--- src/rtl/left_collision_predictor.sv ---
// Left-paddle collision forecaster: traces a shadow ball from the live ball
// position to the paddle face, mirroring off the walls, and holds the result.
module left_collision_predictor #(
  parameter int X_TARGET  = 24,
  parameter int Y_MIN     = 0,
  parameter int Y_MAX     = 472,
  parameter int STEP      = 1,
  parameter int MAX_STEPS = 1023
) (
  input  logic       i_clock,
  input  logic       i_reset,
  input  logic       i_ball_in_game,
  input  logic       i_ball_move_left,
  input  logic       i_ball_move_up,
  input  logic [9:0] i_ball_x,
  input  logic [9:0] i_ball_y,
  input  logic       i_left_paddle_collision,
  output logic       o_collision_predicted,
  output logic [9:0] o_collision_predicted_y,
  output logic       o_arrival_move_up,
  output logic       o_busy,
  output logic       o_timeout
);

  typedef enum logic [1:0] {
    IDLE  = 2'd0,
    TRACE = 2'd1,
    VALID = 2'd2
  } state_t;

  localparam logic [9:0]        X_T     = 10'(X_TARGET);
  localparam logic [9:0]        X_STOP  = 10'(X_TARGET + STEP);
  localparam logic [9:0]        X_STEP  = 10'(STEP);
  localparam logic [9:0]        CNT_MAX = 10'(MAX_STEPS);
  localparam logic signed [10:0] Y_LO   = 11'(Y_MIN);
  localparam logic signed [10:0] Y_HI   = 11'(Y_MAX);
  localparam logic signed [10:0] Y_STEP = 11'(STEP);
  localparam logic [9:0]        REF_LO  = 10'(2 * Y_MIN + STEP);
  localparam logic [9:0]        REF_HI  = 10'(2 * Y_MAX - STEP);

  state_t state, state_nx;

  logic [9:0] trace_x, trace_y, step_cnt;
  logic       trace_up;

  logic abort, trigger;
  logic load, step, arrive, expire;

  logic signed [10:0] y_cur, y_up, y_dn;
  logic [9:0]         x_nx, y_nx;
  logic               up_nx;

  assign abort   = ~i_ball_in_game | ~i_ball_move_left | i_left_paddle_collision;
  assign trigger = i_ball_in_game & i_ball_move_left & ~i_left_paddle_collision &
                   (i_ball_x > X_T);

  always_ff @(posedge i_clock or posedge i_reset) begin
    if (i_reset) state <= IDLE;
    else         state <= state_nx;
  end

  always_comb begin
    state_nx = state;
    load     = 1'b0;
    step     = 1'b0;
    arrive   = 1'b0;
    expire   = 1'b0;
    case (state)
      IDLE: begin
        if (trigger) begin
          state_nx = TRACE;
          load     = 1'b1;
        end
      end
      TRACE: begin
        if (abort) begin
          state_nx = IDLE;
        end else if (trace_x == X_T) begin
          state_nx = VALID;
          arrive   = 1'b1;
        end else if (step_cnt == CNT_MAX) begin
          state_nx = IDLE;
          expire   = 1'b1;
        end else begin
          step = 1'b1;
        end
      end
      VALID: begin
        if (abort) state_nx = IDLE;
      end
      default: state_nx = IDLE;
    endcase
  end

  // Wall reflection: the signed 11-bit probes detect overshoot, while the
  // mirrored position is formed in 10 bits since it always lands in range.
  always_comb begin
    y_cur = signed'({1'b0, trace_y});
    y_up  = y_cur - Y_STEP;
    y_dn  = y_cur + Y_STEP;
    y_nx  = trace_y;
    up_nx = trace_up;
    if (trace_up) begin
      if (y_up >= Y_LO) begin
        y_nx = y_up[9:0];
      end else begin
        y_nx  = REF_LO - trace_y;
        up_nx = 1'b0;
      end
    end else begin
      if (y_dn <= Y_HI) begin
        y_nx = y_dn[9:0];
      end else begin
        y_nx  = REF_HI - trace_y;
        up_nx = 1'b1;
      end
    end
    x_nx = (trace_x < X_STOP) ? X_T : (trace_x - X_STEP);
  end

  always_ff @(posedge i_clock or posedge i_reset) begin
    if (i_reset) begin
      trace_x                <= '0;
      trace_y                <= '0;
      trace_up               <= 1'b0;
      step_cnt               <= '0;
      o_collision_predicted_y <= '0;
      o_arrival_move_up      <= 1'b0;
      o_timeout              <= 1'b0;
    end else begin
      o_timeout <= expire;
      if (load) begin
        trace_x  <= i_ball_x;
        trace_y  <= i_ball_y;
        trace_up <= i_ball_move_up;
        step_cnt <= '0;
      end else if (step) begin
        trace_x  <= x_nx;
        trace_y  <= y_nx;
        trace_up <= up_nx;
        step_cnt <= step_cnt + 10'd1;
      end
      if (arrive) begin
        o_collision_predicted_y <= trace_y;
        o_arrival_move_up      <= trace_up;
      end
    end
  end

  assign o_collision_predicted = (state == VALID);
  assign o_busy                = (state == TRACE);

endmodule

--- config.mk ---
export PLATFORM = ihp-sg13g2
export DESIGN_NAME = left_collision_predictor
export DESIGN_NICKNAME = d
export VERILOG_FILES = /design/src/rtl/left_collision_predictor.sv
export SDC_FILE = /design/constraint.sdc
export NUM_CORES = 1
export LEC_CHECK = 0
export BUFFER_PORTS_ARGS = -buffer_cell sg13g2_buf_2
export CAP_MARGIN = 20
export CORE_AREA = 18 18 119 172
export DETAILED_ROUTE_END_ITERATION = 16
export DIE_AREA = 0 0 137 190
export PLACE_DENSITY = 0.59
export SLEW_MARGIN = 40
export SYNTH_ARGS = -nofsm -noshare
export SYNTH_HDL_FRONTEND = slang
export SYNTH_SLANG_ARGS = --single-unit
--- constraint.sdc ---
create_clock -name i_clock -period 1.4 [get_ports i_clock]
set_clock_uncertainty 0.05 [all_clocks]
set_input_delay 0.35 -clock i_clock [delete_from_list [all_inputs] [get_ports i_clock]]
set_output_delay 0.35 -clock i_clock [all_outputs]
set_load 0.005 [all_outputs]
==> results of run 1 <==
cells in the mapped netlist (5+ instances only):
| cell type | number | area share |
|---|---|---|
| nand2_1 | 31 | 0.043 |
| dfrbpq_1 | 45 | 0.42 |
| nand3_1 | 19 | 0.033 |
| nor3_1 | 10 | 0.017 |
| o21ai_1 | 42 | 0.073 |
| nor4_1 | 5 | 0.010 |
| a221oi_1 | 7 | 0.019 |
| nor2_1 | 31 | 0.043 |
| nand2b_1 | 8 | 0.014 |
| and2_1 | 6 | 0.010 |
| or3_1 | 7 | 0.017 |
| inv_1 | 13 | 0.014 |
| nand4_1 | 6 | 0.012 |
| buf_2 | 10 | 0.017 |
| nand3b_1 | 6 | 0.015 |
| xnor2_1 | 11 | 0.030 |
| a22oi_1 | 10 | 0.021 |
| a21oi_1 | 18 | 0.031 |
| mux2_1 | 12 | 0.042 |
| buf_1 | 7 | 0.0097 |
| nor2b_1 | 12 | 0.021 |
worst paths after layout:
path / to / slack (ps) / cells after the start
max reg2reg: o_collision_predicted_y[1] / 50 / 8
min in group asynchronous: trace_y[7] / 510 / 2
min: step_cnt[7] / 250 / 1
max in group asynchronous: trace_x[7] / 510 / 4
min reg2reg: step_cnt[7] / 250 / 1
max: o_collision_predicted_y[1] / 50 / 8
layout make-up:
class / instances / area, µm²
clock inverters: 3 / 16.3
repair buffers: 131 / 1260
fillers: 965 / 8680
inverters: 13 / 70.8
clock buffers: 9 / 212
flip-flops and latches: 45 / 2210
multi-input cells: 262 / 2720
cells by family (layout without fill, tap and decap cells):
group	count (synthesis)	count (layout)
AOI/OAI and AO/OA	81	81
xor gates and xnor gates	13	13
buffers and inverters	36	156
DFF	45	45
muxes	13	13
and+or+nand+nor	155	155
power by group through the flow:
stage | logic [mW] | clock network (mW) | registers, mW
after floorplan | 0.592 | 0 | 1.99
after global placement | 0.774 | 0 | 2.00
after detailed placement | 0.784 | 0 | 2.00
after CTS | 0.790 | 0.839 | 1.98
after global routing | 0.915 | 0.887 | 2.00
final | 0.823 | 0.812 | 1.99
state kept, by name (all words and copies together), names as in the netlist:
register / cells
o_arrival_move_up: 1
o_collision_predicted_y: 10
trace_x: 10
trace_y: 10
trace_up: 1
state: 2
step_cnt: 10
o_timeout: 1
layout by cell type, fill, tap and decap left out, types with 9 or more instances in the layout:
cell type,instances
nand2_1,30
nand3_1,19
buf_1,63
buf_8,20
inv_1,16
mux2_1,12
a21oi_1,18
xnor2_1,11
o21ai_1,42
buf_2,53
a22oi_1,10
dfrbpq_1,43
nor2b_1,11
nor3_1,9
nor2_1,29
layer usage:
layer	global-route usage	vias to the layer above
Metal1	-	1492
Metal2	0.182	1240
Metal3	0.0778	62
Metal4	0.000539	0
Metal5	0	-
what timing repair did:
action	CTS	global route
setup buffers	0	7
resized for setup	0	19
hold buffers	0	0
hold endpoints to repair	0	0
setup endpoints to repair	0	23
metrics by stage:
stage	util	hold slack (ps)	power (mW)	std cells	setup slack, ps
floorplan	-	220	2.58	343	6.62
global placement	0.403	237	2.77	444	-85.2
detailed placement	0.403	241	2.78	444	-124
CTS	0.418	250	3.61	456	24.4
global route	0.428	271	3.81	463	-13.5
finish	0.428	249	3.63	463	54.8
==> reports/metrics.csv, run 1 <==
metric,value,unit
status,"finished, final reports clean",
clk-insertion-delay-late,170,ps
dr_wl_metal4,377,µm
wl_per_cell,24.4,µm
synth_compound_area_frac,0.154,
muxShareOfSynthArea,0.0454,
die_h,190,µm
p_clk_frac,0.224,
drt_first_pass_iters,6,
h-tree-depth,3,
swShare,0.243,
dpl_cell_area,6110,µm²
rows,40,
drc,0,
fp.dieW,137,µm
cp_slowest_cell,dfrbpq_2,
drv_fanout,0,
vdd_drop_max,8760,µV
path_cells,nor3_2 > nand4_1 > buf_2 > buf_1 > nor2_1 > buf_2 > buf_8 > mux2_2,
cts_tree,built,
yosys_warnings,1,
core_area,15200,µm²
tns,0,ps
critPathRequiredTime,1400,ps
cts_buffers,9,
drt_iter0_drc,186,
nets,488,
hold_start,step_cnt[7],
initial_core_util,0.345,
synthFlopType,dfrbpq_1,
grt_remaining_overflow,0,
area_delta_synth_final,23.8,%
period_share,0.961,
worstMarginPinSlew,213,ps
cap_violations,0,
comb_power_share,0.227,
setup_viol,0,
pwr_density_cell,559,nW/µm²
io_buffers,39,
hold_violations,0,
routed_wl,11.3,mm
clockRootBuffer,buf_8,
grt_pass1_vias,2773,
crit_start,trace_x[7],
antenna_found_initial,0,
viasPerCell,6.03,
pin_count,40,
p_int,2.75,mW
cp_num_buf_inv,4,
crit_path_end_kind,flip-flop,
cp.arrival,1350,ps
netlist_instances,343,
synth_nets,369,
place.gp.congestion,0.494,
grt_max_degree,9,
syn_area,5240,µm²
synth.avg_cell_area,15.3,µm²
max_stage_delay,200,ps
synth-seq-cells,45,
p_sw,0.881,mW
metal3WireLength,4.09,mm
vias,2794,
p_seq_frac,0.549,
p_leak,571,nW
yosysUniqueCellTypes,36,
crit_type,reg2reg,
taps,0,
clkTransAtPathRegs,30,ps
wl_metal2,6.84,mm
maxUsedRoutingLayer,Metal4,
critPathLaunchType,flip-flop,
post-dp-hpwl,9.04,mm
cts_max_path_buffers,2,
hp-class,reg2reg,
finish.instance_area,6480,µm²
drt.antenna.violating_nets,0,
yosysSeqAreaShare,0.421,
cts_sinks,45,
crit_fanout,5,
finalCriticalPeriod,1350,ps
cp_top_family,buffers and inverters,
grt_pass1_wl,18.1,mm
synth-xor-area-share,0.0360,
die-area,26000,µm²
synthSimpleGateAreaFrac,0.271,
rr_startpoint,trace_x[7],
drive_gt1_frac,0.210,
num_antenna_cells,0,
slew_headroom,0.915,
synth_comb_area_leader,simple AND/OR/NAND/NOR gates,
crit_top_cell,buf_2,
max_freq,0.743,GHz
slew_violations,0,
grt_use_total,0.0614,
No activity file was read; power rests on OpenSTA's default activity.
==> inputs of run 2 (changes only) <==
--- a/config.mk
+++ b/config.mk
@@ -5,12 +5,13 @@
 export SDC_FILE = /design/constraint.sdc
 export NUM_CORES = 1
 export LEC_CHECK = 0
+export ABC_AREA = 1
 export BUFFER_PORTS_ARGS = -buffer_cell sg13g2_buf_2
 export CAP_MARGIN = 20
-export CORE_AREA = 18 18 119 172
+export CORE_AREA = 18 18 117 169
 export DETAILED_ROUTE_END_ITERATION = 16
-export DIE_AREA = 0 0 137 190
-export PLACE_DENSITY = 0.59
+export DIE_AREA = 0 0 135 187
+export PLACE_DENSITY = 0.6
 export SLEW_MARGIN = 40
 export SYNTH_ARGS = -nofsm -noshare
 export SYNTH_HDL_FRONTEND = slang
==> reports/metrics.csv, run 2 <==
metric,value,unit,change
synth_nets,394,,+6.8%
layout_common_cells,"nand2_1, buf_1, buf_2",,
cts_max_path_buffers,2,,unchanged
cts_buffers,9,,unchanged
p_seq_frac,0.528,,-0.021
grt_pass1_wl,16.4,mm,-9.6%
period_share,0.962,,about the same
antenna_found_initial,0,,unchanged
synth-seq-cells,45,,unchanged
rows,39,,-2.5%
post-dp-hpwl,8.37,mm,-7.4%
cts_sinks,45,,unchanged
hp-class,reg2reg,,
slew_violations,0,,unchanged
crit_fanout,3,,-2
cts_tree,built,,
clk-insertion-delay-late,180,ps,about the same
drv_fanout,0,,unchanged
dr_wl_metal4,398,µm,+5.6%
crit_path_end_kind,flip-flop,,
taps,0,,unchanged
wl_metal2,6.13,mm,-10%
h-tree-depth,3,,unchanged
dpl_cell_area,5910,µm²,-3.3%
critPathRequiredTime,1410,ps,about the same
p_leak,534,nW,-6.5%
synth_top_area_frac,0.438,,+0.0168
pin_count,40,,unchanged
max_freq,0.743,GHz,about the same
slew_headroom,0.901,,-0.0143
drt.antenna.violating_nets,0,,unchanged
drc,0,,unchanged
metal3WireLength,4.06,mm,-0.93%
ys_top_cells_by_count,"nand2_1, dfrbpq_1, o21ai_1",,
wl_per_cell,21.3,µm,-13%
grt_use_total,0.0594,,-0.00204
core_area,14500,µm²,-4.4%
grt_max_degree,9,,unchanged
crit_type,reg2reg,,
finish.instance_area,6350,µm²,-2.0%
synth_area_leaders,"dfrbpq_1, nand2_1, o21ai_1, nor2_1, nand3_1",,
drt_first_pass_iters,4,,-2
fp.dieW,135,µm,-1.5%
status,"finished, final reports clean",,
syn_area,5040,µm²,-3.8%
synth.avg_cell_area,13.7,µm²,-10%
cp.arrival,1360,ps,about the same
routed_wl,10.6,mm,-6.4%
utilization,0.438,,+0.0104
swShare,0.283,,+0.0402
cts_hold_buf,0,,unchanged
die_h,187,µm,-1.6%
io_buffers,39,,unchanged
finalCriticalPeriod,1350,ps,+0.973 ps
p_int,3.03,mW,+10%
drive_gt1_frac,0.255,,+0.0455
area_delta_synth_final,26.1,%,
p_clk_frac,0.193,,-0.031
place.gp.congestion,0.502,,+1.7%
vdd_drop_max,9550,µV,+9.1%
pwr_density_cell,665,nW/µm²,+19%
hold_violations,0,,unchanged
yosysUniqueCellTypes,28,,-22%
netlist_instances,368,,+7.3%
grt_remaining_overflow,0,,unchanged
synth_top_cell_by_area,dfrbpq_1,,
yosys_warnings,1,,unchanged
vias,2715,,-2.8%
synth.most_common_cell,nand2_1,,
p_sw,1.20,mW,+36%
grt_pass1_vias,2665,,-3.9%
worstMarginPinSlew,249,ps,+35.9 ps
clkTransAtPathRegs,30,ps,about the same
comb_power_share,0.279,,+0.052
drt_iter0_drc,185,,-0.54%
viasPerCell,5.45,,-9.7%
setup_viol,0,,unchanged
critPathLaunchType,flip-flop,,
cap_violations,0,,unchanged
synthFlopType,dfrbpq_1,,
die-area,25200,µm²,-3.0%
yosysSeqAreaShare,0.438,,+0.0168
nets,523,,+7.2%
num_antenna_cells,0,,unchanged
clockRootBuffer,buf_8,,
initial_core_util,0.347,,+0.00188
## run 2: cell types whose count changed after synthesis, moves of 6 or more
cell,delta
a221oi_1,-7
a22oi_1,-6
buf_2,-9
inv_1,+16
inv_2,+6
mux2_1,-11
nand2_1,+43
nand2_2,+18
nand3_1,+6
nor2_2,+7
nor2b_1,-6
or3_1,-7
## run 2: per-stage QoR
step	TNS [ps]	worst slack [ps]	hold slack (ps)	power (mW)	std cells
after detailed placement	-1870	-124	230	3.35	470
after global routing	-188	-38.2	252	4.47	498
after global placement	-1550	-116	227	3.33	470
after floorplan	0	6.62	218	2.98	368
final	0	53.8	236	4.23	498
after CTS	0	18.9	241	4.18	483
## run 2: logic make-up (layout without fill, tap and decap cells)
family	after synthesis	in the layout	share of synthesized area
buffers and inverters	48	178	0.0742
multiplexers	1	1	0.00360
XOR/XNOR	8	8	0.0231
flip-flops	45	45	0.438
AO/OA/AOI/OAI	67	67	0.123
AND/OR/NAND/NOR	199	199	0.338
## run 2: area by class of cell
| class | instances | area [µm²] |
|---|---|---|
| fill | 951 | 8150 |
| multi-input combinational | 275 | 2490 |
| sequential | 45 | 2220 |
| timing repair buffer | 130 | 1200 |
| clock buffer | 9 | 212 |
| inverter | 36 | 212 |
| clock inverter | 3 | 16.3 |
## run 2: worst max-delay path, stage by stage, from the launching register on
cell	delay, ps
dfrbpq_2	190
nor2_1	70
nand3_1	150
nor2_2	120
a21oi_2	80
o21ai_1	80
buf_2	140
buf_2	90
o21ai_1	110
nand2b_1	110
nand2_1	40
## run 2: path summary, 6_finish.rpt
path | startpoint | to | slack (ps) | depth (start not counted)
worst max register to register | trace_x[8] | trace_y[4] | 50 | 10
worst min register to register | o_collision_predicted_y[5] | o_collision_predicted_y[5] | 240 | 2
worst max-delay path | trace_x[8] | trace_y[4] | 50 | 10
max in group asynchronous | i_reset | trace_y[5] | 460 | 3
worst min-delay path | o_collision_predicted_y[5] | o_collision_predicted_y[5] | 240 | 2
min in group asynchronous | i_reset | o_collision_predicted_y[8] | 520 | 2
## run 2: timing repair
item                                    4_1_cts  5_1_grt
cloned                                        0        0
endpoints found under the setup margin       12       25
resized for setup                             0       25
pin swaps                                     1        9
setup buffers                                 1       15
## run 2: routing by layer
metal / part of all wire / global-route usage
Metal5: 0 / 0
Metal2: 0.58 / 0.164
Metal4: 0.038 / 0.000931
Metal3: 0.38 / 0.0824
## run 2: power groups by stage
stage               Clock [mW]  Sequential [mW]  Combinational [mW]
floorplan                    0             2.18               0.803
global placement             0             2.22                1.11
detailed placement           0             2.22                1.12
CTS                      0.843             2.21                1.13
global route             0.901             2.26                1.32
finish                   0.814             2.23                1.18
==> inputs of run 3 (changes only) <==
--- a/config.mk
+++ b/config.mk
@@ -12,6 +12,7 @@
 export DETAILED_ROUTE_END_ITERATION = 16
 export DIE_AREA = 0 0 135 187
 export PLACE_DENSITY = 0.6
+export REMOVE_ABC_BUFFERS = 1
 export SLEW_MARGIN = 40
 export SYNTH_ARGS = -nofsm -noshare
 export SYNTH_HDL_FRONTEND = slang
==> reports/metrics.csv, run 3 (same netlist as run 2, synthesis figures left out) <==
metric,value,unit,change
rows,39,,unchanged
core_area,14500,µm²,unchanged
grt_pass1_vias,2571,,-3.5%
grt_max_degree,9,,unchanged
antenna_found_initial,0,,unchanged
slew_violations,0,,unchanged
clk-insertion-delay-late,180,ps,about the same
layout_commonest_cell,nand2_1,,
critPathLaunchType,flip-flop,,
cts_sinks,45,,unchanged
grt_pass1_wl,16.7,mm,+2.3%
path_cells,inv_2 > nor3_2 > nand3_1 > nand2_2 > buf_8 > nor2_2 > o21ai_1 > buf_1 > a22oi_1,,
num_antenna_cells,0,,unchanged
setup_viol,0,,unchanged
drt_iter0_drc,215,,+16%
cap_violations,0,,unchanged
post-place-cells,456,,-3.0%
pwr_density_cell,674,nW/µm²,+1.3%
layout_common_cells,"nand2_1, buf_2, buf_1",,
die-area,25200,µm²,unchanged
taps,0,,unchanged
crit_path_end_kind,flip-flop,,
hp-class,reg2reg,,
max_stage_delay,230,ps,+40 ps
drive_gt1_frac,0.266,,+0.0105
place_ws,-102,ps,+21.3 ps
area_delta_synth_final,24.5,%,
max_freq,0.740,GHz,-0.34%
clkTransAtPathRegs,30,ps,about the same
cts_tree,built,,
clockRootBuffer,buf_8,,
fp.dieW,135,µm,unchanged
crit_type,reg2reg,,
routed_wl,10.8,mm,+2.2%
vias,2725,,+0.37%
cts_max_path_buffers,2,,unchanged
hold_violations,0,,unchanged
place.gp.congestion,0.480,,-4.5%
grt_use_total,0.0612,,+0.00183
post-dp-hpwl,8.61,mm,+2.8%
cts_buffers,9,,unchanged
nets,507,,-3.1%
finalCriticalPeriod,1350,ps,+4.61 ps
rr_startpoint,trace_y[2],,
drv_fanout,0,,unchanged
drt.antenna.violating_nets,0,,unchanged
grt_remaining_overflow,0,,unchanged
hold_start,o_collision_predicted_y[8],,
worstMarginPinSlew,214,ps,-35.7 ps
p_leak,543,nW,+1.6%
final_cells,482,,-3.2%
status,"finished, final reports clean",,
h-tree-depth,3,,unchanged
drc,0,,unchanged
period_share,0.965,,+0.00330
cts_hold_buf,0,,unchanged
slew_headroom,0.915,,+0.0142
vdd_drop_max,7740,µV,-19%
fillers,947,,-0.42%
whs,234,ps,-1.34 ps
finalPower,4.23,mW,about the same
dpl_cell_area,5880,µm²,-0.43%
viasPerCell,5.65,,+3.7%
io_buffers,39,,unchanged
cp_slowest_cell,dfrbpq_1,,
initial_core_util,0.347,,unchanged
crit_fanout,8,,+5
cp.arrival,1350,ps,about the same
drt_first_pass_iters,4,,unchanged
critPathRequiredTime,1400,ps,about the same
finish.instance_area,6270,µm²,-1.3%
layout_setup_ws,49.2,ps,-4.61 ps
die_h,187,µm,unchanged
wl_per_cell,22.4,µm,+5.6%
pin_count,40,,unchanged
crit_start,trace_y[2],,
## run 3: cell types whose count changed in the layout (fill, tap and decap cells not counted), moves of 3 or more
cell      before  now
buf_1         70   49
dfrbpq_1      34   39
dfrbpq_2      11    6
inv_1         32   28
inv_2          6   10
buf_2         47   50
## run 3: final timing paths
kind | depth (start not counted) | slack (ps) | endpoint
min reg2reg | 2 | 230 | o_collision_predicted_y[8]
min | 2 | 230 | o_collision_predicted_y[8]
max | 9 | 50 | trace_up
max in group asynchronous | 4 | 480 | trace_y[6]
max reg2reg | 9 | 50 | trace_up
min in group asynchronous | 2 | 500 | o_timeout
## run 3: what timing repair did
item                                    4_1_cts  5_1_grt
setup buffers                                 0       14
endpoints found under the hold margin         0        0
endpoints found under the setup margin        0       26
resized for setup                             0       18
## run 3: area by class of cell
class	instances	area [µm²]	area share
Inverter	36	220	0.0350
Sequential cell	45	2220	0.353
Timing Repair Buffer	114	1130	0.180
Multi-Input combinational cell	275	2480	0.395
Clock buffer	9	212	0.0339
Clock inverter	3	16.3	0.00260
## run 3: per-stage QoR
stage,TNS [ps],utilization
2_1_floorplan,-11450,-
3_3_place_gp,-1090,0.406
3_5_place_dp,-1490,0.406
4_1_cts,0,0.421
5_1_grt,-70.2,0.432
6_report,0,0.432
## run 3: critical path: cells and delay by family, from the launching register on
kind / cells / cell delay [ps]
AND/OR/NAND/NOR: 4 / 410
buffers and inverters: 3 / 310
flip-flops: 1 / 230
AO/OA/AOI/OAI: 2 / 230
## run 3: report_power, final
part / switching, mW / internal [mW]
combinational: 0.696 / 0.491
clock: 0.339 / 0.479
sequential: 0.172 / 2.05
total: 1.21 / 3.02
## run 3: metal layers
layer / track usage / routed length, µm / part of all wire
Metal3: 0.0723 / 3760 / 0.35
Metal2: 0.186 / 6760 / 0.63
Metal4: 0 / 297 / 0.027
Metal5: 0 / 0 / 0
